### src/rtl/reg_bank_pkg.sv
// Shared constants for the reg_bank register file: FSM state encoding and
// wait-counter width.
package reg_bank_pkg;

  localparam int unsigned STATE_W = 2;
  localparam int unsigned CNT_W   = 3;

  typedef logic [STATE_W-1:0] state_t;

  localparam state_t S_IDLE = 2'd0;
  localparam state_t S_WAIT = 2'd1;
  localparam state_t S_RESP = 2'd2;

endpackage

### src/rtl/reg_bank_mem.sv
// Register storage for reg_bank: DEPTH x DATA_W flops, synchronous write,
// combinational read, synchronous reset to RESET_VAL.
module reg_bank_mem #(
  parameter int unsigned          ADDR_W    = 4,
  parameter int unsigned          DATA_W    = 4,
  parameter int unsigned          DEPTH     = 12,
  parameter logic [DATA_W-1:0]    RESET_VAL = DATA_W'(4'h5)
) (
  input  logic              clock,
  input  logic              reset_n,
  input  logic              we,
  input  logic [ADDR_W-1:0] waddr,
  input  logic [DATA_W-1:0] wdata,
  input  logic [ADDR_W-1:0] raddr,
  output logic [DATA_W-1:0] rdata
);

  logic [DATA_W-1:0] regs [DEPTH];

  always_ff @(posedge clock) begin
    for (int i = 0; i < int'(DEPTH); i++) begin
      if (!reset_n) begin
        regs[i] <= RESET_VAL;
      end else if (we && (waddr == ADDR_W'(i))) begin
        regs[i] <= wdata;
      end
    end
  end

  // Decoded read mux; unimplemented addresses read as zero.
  always_comb begin
    rdata = '0;
    for (int i = 0; i < int'(DEPTH); i++) begin
      if (raddr == ADDR_W'(i)) begin
        rdata = regs[i];
      end
    end
  end

endmodule

### src/rtl/reg_bank.sv
// Single-outstanding register-bank slave: valid/ready request, programmable
// wait, held response until rready. Writes commit when the response retires.
module reg_bank
  import reg_bank_pkg::*;
#(
  parameter int unsigned       ADDR_W    = 4,
  parameter int unsigned       DATA_W    = 4,
  parameter int unsigned       DEPTH     = 12,
  parameter int unsigned       WAIT      = 1,
  parameter logic [DATA_W-1:0] RESET_VAL = DATA_W'(4'h5)
) (
  input  logic              clock,
  input  logic              reset_n,
  input  logic              valid,
  input  logic              write,
  input  logic [ADDR_W-1:0] addr,
  input  logic [DATA_W-1:0] wdata,
  output logic              ready,
  output logic              rvalid,
  input  logic              rready,
  output logic [DATA_W-1:0] rdata,
  output logic              err
);

  localparam logic [CNT_W-1:0] WAIT_LOAD = (WAIT == 0) ? '0 : CNT_W'(WAIT - 1);
  localparam logic [ADDR_W:0]  DEPTH_L   = (ADDR_W+1)'(DEPTH);

  state_t             state, state_nx;
  logic [CNT_W-1:0]   cnt, cnt_nx;

  logic               req_write;
  logic [ADDR_W-1:0]  req_addr;
  logic [DATA_W-1:0]  req_wdata;

  logic               cur_write;
  logic [ADDR_W-1:0]  cur_addr;
  logic               cur_err;
  logic               req_err;
  logic               enter_resp;
  logic               mem_we;
  logic [DATA_W-1:0]  mem_rdata;

  // With WAIT=0 the response loads on the accept edge, before the request
  // registers hold the new request, so use the live inputs while idle.
  assign cur_write  = (state == S_IDLE) ? write : req_write;
  assign cur_addr   = (state == S_IDLE) ? addr  : req_addr;
  assign cur_err    = ({1'b0, cur_addr} >= DEPTH_L);
  assign req_err    = ({1'b0, req_addr} >= DEPTH_L);
  assign enter_resp = (state_nx == S_RESP) && (state != S_RESP);
  assign mem_we     = (state == S_RESP) && rready && req_write && !req_err;

  always_ff @(posedge clock) begin
    if (!reset_n) begin
      state <= S_IDLE;
      cnt   <= '0;
    end else begin
      state <= state_nx;
      cnt   <= cnt_nx;
    end
  end

  always_comb begin
    state_nx = state;
    cnt_nx   = cnt;
    case (state)
      S_IDLE: begin
        if (valid) begin
          if (WAIT == 0) begin
            state_nx = S_RESP;
          end else begin
            state_nx = S_WAIT;
            cnt_nx   = WAIT_LOAD;
          end
        end
      end
      S_WAIT: begin
        if (cnt == '0) begin
          state_nx = S_RESP;
        end else begin
          cnt_nx = cnt - 1'b1;
        end
      end
      S_RESP: begin
        if (rready) begin
          state_nx = S_IDLE;
        end
      end
      default: state_nx = S_IDLE;
    endcase
  end

  // Request capture and registered response outputs.
  always_ff @(posedge clock) begin
    if (!reset_n) begin
      req_write <= 1'b0;
      req_addr  <= '0;
      req_wdata <= '0;
      ready     <= 1'b1;
      rvalid    <= 1'b0;
      rdata     <= '0;
      err       <= 1'b0;
    end else begin
      if (valid && ready) begin
        req_write <= write;
        req_addr  <= addr;
        req_wdata <= wdata;
      end
      ready  <= (state_nx == S_IDLE);
      rvalid <= (state_nx == S_RESP);
      if (enter_resp) begin
        err   <= cur_err;
        rdata <= (cur_write || cur_err) ? '0 : mem_rdata;
      end else if (state_nx != S_RESP) begin
        err   <= 1'b0;
        rdata <= '0;
      end
    end
  end

  reg_bank_mem #(
    .ADDR_W    (ADDR_W),
    .DATA_W    (DATA_W),
    .DEPTH     (DEPTH),
    .RESET_VAL (RESET_VAL)
  ) u_mem (
    .clock   (clock),
    .reset_n (reset_n),
    .we      (mem_we),
    .waddr   (req_addr),
    .wdata   (req_wdata),
    .raddr   (cur_addr),
    .rdata   (mem_rdata)
  );

endmodule

### config.mk
export PLATFORM = ihp-sg13g2
export DESIGN_NAME = reg_bank
export DESIGN_NICKNAME = d
export VERILOG_FILES = /design/src/rtl/reg_bank_pkg.sv /design/src/rtl/reg_bank_mem.sv /design/src/rtl/reg_bank.sv
export SDC_FILE = /design/constraint.sdc
export NUM_CORES = 1
export LEC_CHECK = 0
export BUFFER_PORTS_ARGS = -buffer_cell sg13g2_buf_2
export CAP_MARGIN = 10
export CORE_MARGIN = 22
export CORE_UTILIZATION = 50
export CTS_CLUSTER_DIAMETER = 80
export DETAILED_ROUTE_END_ITERATION = 6
export PLACE_DENSITY_LB_ADDON = 0.08
export SYNTH_ARGS = -nofsm -noshare
export SYNTH_HDL_FRONTEND = slang
export SYNTH_HIERARCHICAL = 1
export SYNTH_SLANG_ARGS = --single-unit
### constraint.sdc
create_clock -name clock -period 1.55 [get_ports clock]
set_input_delay 0.155 -clock clock [delete_from_list [all_inputs] [get_ports clock]]
set_output_delay 0.155 -clock clock [all_outputs]
set_load 0.005 [all_outputs]
==> results.md, run 1 <==
- CTS tree: built
- Initial Utilization: 51.1%
- Worst-path clk slew: 0.03 ns
- Initial antenna violation count: 0
- Failing checks: max-fanout violations
- Total GRT Usage: 6.63%
- Routed WL: 12100 um
- Antenna cells: 0
- Gr ovfl total: 0
- First-pass GRT wire length: 19100 um
- Syn Area/Cell: 17.7 um^2
- Sequential area share after synthesis: 49.7%
- Vias in the first global route: 2987
- Period minus WS final: 1.47 ns
- Antenna viol nets, final: 0
- Finished Cell Area: 7940 um^2
- DR iter-0 viols: 121
- Yosys warning total: 4
- Post-Syn Area: 6700 um^2
- Required time of the critical path: 1.76 ns
- Total CTS buffers: 17
- Tap cells: 0
- Slew HR: 85.2%
- Total design power: 3.96 mW
- # clock sinks: 68
- Drt drc: 0
- Drt first pass iters: 5
- Drt via density: 5.67
- Gpl congestion: 0.471
- Mux contribution to synthesized area: 12.1%
- RSZ-0062 raised after global routing: false
- Skew-Pair Late Insertion Delay: 0.33 ns
- Number of synthesized register bits: 68
- Die height: 160 um
- Final net count: 518
- # IOs: 20
- Detailed placement HPWL: 9240 um
- # rows: 30
- WP data arrival: 1.69 ns
- Layout area overhead: 18.5%
- Root buf cell: buf_4
- Largest family of logic cells by synthesized area: simple AND/OR/NAND/NOR gates
- Slew @ Worst Pin: 0.370 ns
- Core area: 13100 um^2
- Final max-slew violation count: 0
- Max Root-Sink Buffers: 2
- Simple-gate share of the synthesized area: 24.5%
- # Max-Cap Violations: 0
- Peak supply drop: 8.71 mV
- Share of layout cells above drive strength 1: 12.6%
- Final hold vios: 0
- Pwr Density: 498 nW/um^2
- DR vias: 2920
- Area after DPL: 7360 um^2
- Max-fanout violation count: 1
- Critical path capture point type: flop
- Yosys cell types: 35
- Post-synthesis xor/xnor area fraction: 0%
- Commonest cells after routing, fill and taps aside: dfrbpq_1 (68), tiehi (68), nand2_1 (65)
- Fin crit share: 95.0%
- Final setup viols: 0
- Critical Path Source Type: flop
- H-tree depth: 4
- # port buffers: 19
- Fmax: 0.679 GHz
- Tightest Hold Check Type: input port to flop
- Synth Instances: 379
- Pleak: 364 nW
- WL/cell: 23.4 um
- Chip width: 160 um
- Utilization after layout: 60.5%
- Setup Skew: 0.00640 ns
- Worst-path maximum fanout: 7
- Largest net degree at the start of global routing: 17
- Compound-cell area share of the yosys netlist: 9.31%
- Post-Route Setup TNS: 0 ns
- Outcome: finished, violations left
- Die area: 25500 um^2
- Crit path kind: flop to flop
[cells in the mapped netlist (all sizes together)]
master / count / area, um^2
and3: 2 / 25.4
and2: 9 / 81.6
nand2b: 29 / 269
nand3b: 3 / 38.1
a21oi: 14 / 127
o21ai: 30 / 272
a221oi: 2 / 29.0
nor2: 15 / 123
and4: 1 / 14.5
mux2: 40 / 733
nor2b: 12 / 112
or4: 2 / 29.0
or2: 7 / 63.5
mux4: 2 / 76.2
nor3: 11 / 151
dfrbpq: 68 / 3330
nand4: 4 / 43.5
a22oi: 11 / 119
a21o: 6 / 76.2
buf: 22 / 261
tiehi: 2 / 14.5
nor4: 4 / 87.1
nand2: 66 / 483
nand3: 13 / 118
inv: 4 / 21.8
[critical path: stages (launching register included)]
cell,delay [ns]
dfrbpq_1,0.20
nor2_2,0.15
mux2_2,0.27
buf_4,0.13
mux4_1,0.23
nand3b_1,0.12
o21ai_1,0.06
a21o_1,0.10
a21o_1,0.10
[final timing paths]
check / start / end / slack (ns) / depth (start not counted)
worst min register to register: u_mem/regs[2][1]$_SDFFCE_PN0P_ / u_mem/regs[2][1]$_SDFFCE_PN0P_ / 0.30 / 2
worst min-delay path: addr[0] / req_addr[0]$_SDFFE_PN0P_ / 0.02 / 3
worst max-delay path: state[0]$_SDFF_PN0_ / rdata[2]$_SDFFE_PN0P_ / 0.08 / 8
worst max register to register: state[0]$_SDFF_PN0_ / rdata[2]$_SDFFE_PN0P_ / 0.08 / 8
[cell families (layout without fill, tap and decap cells)]
group | count (synthesis) | count (layout)
compound gates | 63 | 63
buf+inv | 26 | 96
flops | 68 | 68
mux | 42 | 42
other cells | 2 | 68
simple gates | 178 | 178
[stage by stage]
stage,std cells,setup WS (ns),hold slack (ns)
3_5_place_dp,478,0.0315,0.288
2_1_floorplan,445,0.184,0.220
4_1_cts,511,0.0146,0.00259
5_1_grt,515,0.00284,0.0102
6_report,515,0.0777,0.0174
3_3_place_gp,478,0.0187,0.281
[area by class of cell]
cell class | instances | area, um^2
Fill cell | 695 | 5180
Multi-Input combinational cell | 283 | 3080
Clock inverter | 12 | 65.3
Sequential cell | 68 | 3330
Timing Repair Buffer | 63 | 553
Tie cell | 68 | 494
Clock buffer | 17 | 392
Inverter | 4 | 21.8
[where the power goes]
group / switching [mW] / total (mW) / internal [mW]
sequential: 0.0197 / 2.33 / 2.31
clock: 0.503 / 1.30 / 0.800
combinational: 0.181 / 0.323 / 0.142
total: 0.704 / 3.96 / 3.25
[sequential cells by signal, summed over array words and instances (netlist names)]
register and count:
rdata 4, ready 1, cnt 3, state 2, req_write 1, u_mem/regs 48, err 1, req_addr 4
req_wdata 4
[routing by layer]
| metal | routed length (um) | track usage, % | vias up |
|---|---|---|---|
| Metal1 | - | - | 1557 |
| Metal2 | 6510 | 16.4 | 1321 |
| Metal3 | 5340 | 10.7 | 42 |
| Metal4 | 229 | 0 | 0 |
| Metal5 | 0 | 0 | - |
[timing repair]
item	4_1_cts	5_1_grt
setup endpoints to repair	0	36
resized for setup	0	3
hold endpoints to repair	4	0
hold buffers	4	0
setup buffers	0	4
Power figures use the tool's default switching activity.
==> run 2, diff against run 1 <==
CTS_BUF_LIST = sg13g2_buf_8   (was default)
MAX_ROUTING_LAYER = Metal4   (was default)
==> results.md, run 2 (synthesis results as in run 1) <==
- Routed WL: 12000 um (-0.37%)
- Die area: 25500 um^2 (unchanged)
- Outcome: finished, violations left
- Gpl congestion: 0.578 (+23%)
- Critical path's largest stage delay: 0.28 ns (about the same)
- Max Root-Sink Buffers: 2 (unchanged)
- Vias in the first global route: 2999 (+0.40%)
- CTS tree: built
- Total CTS buffers: 17 (unchanged)
- Critical path capture point type: flop
- Required time of the critical path: 1.66 ns (-0.10 ns)
- RSZ-0062 raised after global routing: false
- # port buffers: 19 (unchanged)
- Commonest cells after routing, fill and taps aside: dfrbpq_1 (68), tiehi (68), nand2_1 (65)
- Final max-slew violation count: 0 (unchanged)
- Buf/Inv on CP: 1 (unchanged)
- DR iter-0 viols: 123 (+1.7%)
- Crit path kind: flop to flop
- Setup Skew: 0.00832 ns (+0.00192 ns)
- Period minus WS final: 1.48 ns (+0.00516 ns)
- Reg with most FFs: u_mem/regs
- Chip width: 160 um (unchanged)
- Total GRT Usage: 9.18% (+2.6 points)
- Post-Route Setup TNS: 0 ns (unchanged)
- Failing checks: max-fanout violations
- # Max-Cap Violations: 0 (unchanged)
- Root buf cell: buf_8
- Drt drc: 0 (unchanged)
- Critical Path Source Type: flop
- Worst-path maximum fanout: 7 (unchanged)
- Crit path depth: 8 (unchanged)
- Final setup viols: 0 (unchanged)
- WP data arrival: 1.59 ns (-0.10 ns)
- Gr ovfl total: 0 (unchanged)
- WL/cell: 23.5 um (+0.41%)
- Peak supply drop: 8.72 mV (about the same)
- Pleak: 366 nW (+0.64%)
- First-pass GRT wire length: 19100 um (about the same)
- Slew HR: 85.1% (-0.12 points)
- Worst Reg2Reg Path Length in Cells: 8 (unchanged)
- Drt via density: 5.76 (+1.5%)
- Tightest Hold Check Type: input port to flop
- Layout area overhead: 17.7%
- # clock sinks: 68 (unchanged)
- Skew-Pair Late Insertion Delay: 0.23 ns (-0.10 ns)
- Antenna cells: 0 (unchanged)
- Worst Hold Depth: 3 (unchanged)
- Largest register FFs: 48 (unchanged)
- Share of layout cells above drive strength 1: 12.7% (+0.099 points)
- Antenna viol nets, final: 0 (unchanged)
- Max-fanout violation count: 1 (unchanged)
- # rows: 30 (unchanged)
- Detailed placement HPWL: 9240 um (unchanged)
- Initial Utilization: 51.1% (unchanged)
- Final net count: 514 (-0.77%)
- Initial antenna violation count: 0 (unchanged)
- H-tree depth: 4 (unchanged)
- # IOs: 20 (unchanged)
- Critical-path top delay cell: mux2_2
- Worst-path clk slew: 0.03 ns (about the same)
- Critical Path, Cell by Cell: nor2_2, mux2_2, buf_4, mux4_1, nand3b_1, o21ai_1, a21o_1, a21o_1
- Die height: 160 um (unchanged)
- Tap cells: 0 (unchanged)
- Pwr Density: 503 nW/um^2 (+1.1%)
- Most Frequent Cell on Critical Path: a21o_1
- DR vias: 2941 (+0.72%)
- Fin crit share: 95.3% (+0.33 points)
- Slew @ Worst Pin: 0.373 ns (+0.00291 ns)
- Cell family with most CP delay: multiplexers
- Utilization after layout: 60.1% (-0.43 points)
- Largest net degree at the start of global routing: 17 (unchanged)
- Drt first pass iters: 4 (-1)
- Final hold vios: 0 (unchanged)
- Core area: 13100 um^2 (unchanged)
- Fmax: 0.677 GHz (-0.35%)
==> run 2: cell count changes in the layout (fill, tap and decap cells not counted), sizes merged <==
cell	delta
dlygate4sd3	-4
==> run 2: timing repair <==
action                                  4_1_cts  5_1_grt
resized for setup                             0        3
endpoints found under the setup margin        0       35
hold buffers                                  0        0
setup buffers                                 0        4
==> run 2: layout make-up <==
| cell class | count | area (um^2) |
|---|---|---|
| fillers | 699 | 5230 |
| flip-flops and latches | 68 | 3330 |
| multi-input cells | 283 | 3080 |
| tie cells | 68 | 494 |
| repair buffers | 59 | 488 |
| clock buffers | 17 | 401 |
| clock inverters | 12 | 65.3 |
| inverters | 4 | 21.8 |
==> run 2: through the flow <==
step | instances | power (mW) | hold WS (ns) | worst slack (ns) | area, um^2
final | 511 | 3.97 | 0.107 | 0.0725 | 7880
after CTS | 507 | 3.99 | 0.0938 | 0.00309 | 7830
after global placement | 478 | 2.66 | 0.281 | 0.0187 | 7360
after floorplan | 445 | 2.59 | 0.220 | 0.184 | 7180
after detailed placement | 478 | 2.66 | 0.288 | 0.0315 | 7360
after global routing | 511 | 4.09 | 0.107 | 0.00164 | 7880
==> run 2: worst paths after layout <==
check	startpoint	to	slack [ns]
worst max-delay path	state[1]$_SDFF_PN0_	rdata[2]$_SDFFE_PN0P_	0.07
worst min-delay path	wdata[3]	req_wdata[3]$_SDFFE_PN0P_	0.11
worst max register to register	state[1]$_SDFF_PN0_	rdata[2]$_SDFFE_PN0P_	0.07
worst min register to register	u_mem/regs[2][1]$_SDFFCE_PN0P_	u_mem/regs[2][1]$_SDFFCE_PN0P_	0.30
==> run 2: worst register-to-register path: cells and delay by family, from the launching register on <==
kind                   cells  stage delay [ns]
AO/OA/AOI/OAI              3             0.26
buffers and inverters      1             0.13
flip-flops                 1             0.19
multiplexers               2             0.51
AND/OR/NAND/NOR            2             0.28
==> run 2: metal layers <==
metal | wire [um] | global-route usage, % | part of all wire [%] | up-vias
Metal1 | - | - | - | 1547
Metal5 | 0 | - | 0 | -
Metal3 | 5360 | 10.8 | 45 | 75
Metal4 | 407 | 0 | 3.4 | 0
Metal2 | 6260 | 16.3 | 52 | 1319
==> run 2: power by group <==
| part | internal (mW) | switching [mW] | total [mW] |
|---|---|---|---|
| logic | 0.137 | 0.180 | 0.317 |
| clock network | 0.819 | 0.500 | 1.32 |
| registers | 2.31 | 0.0198 | 2.33 |
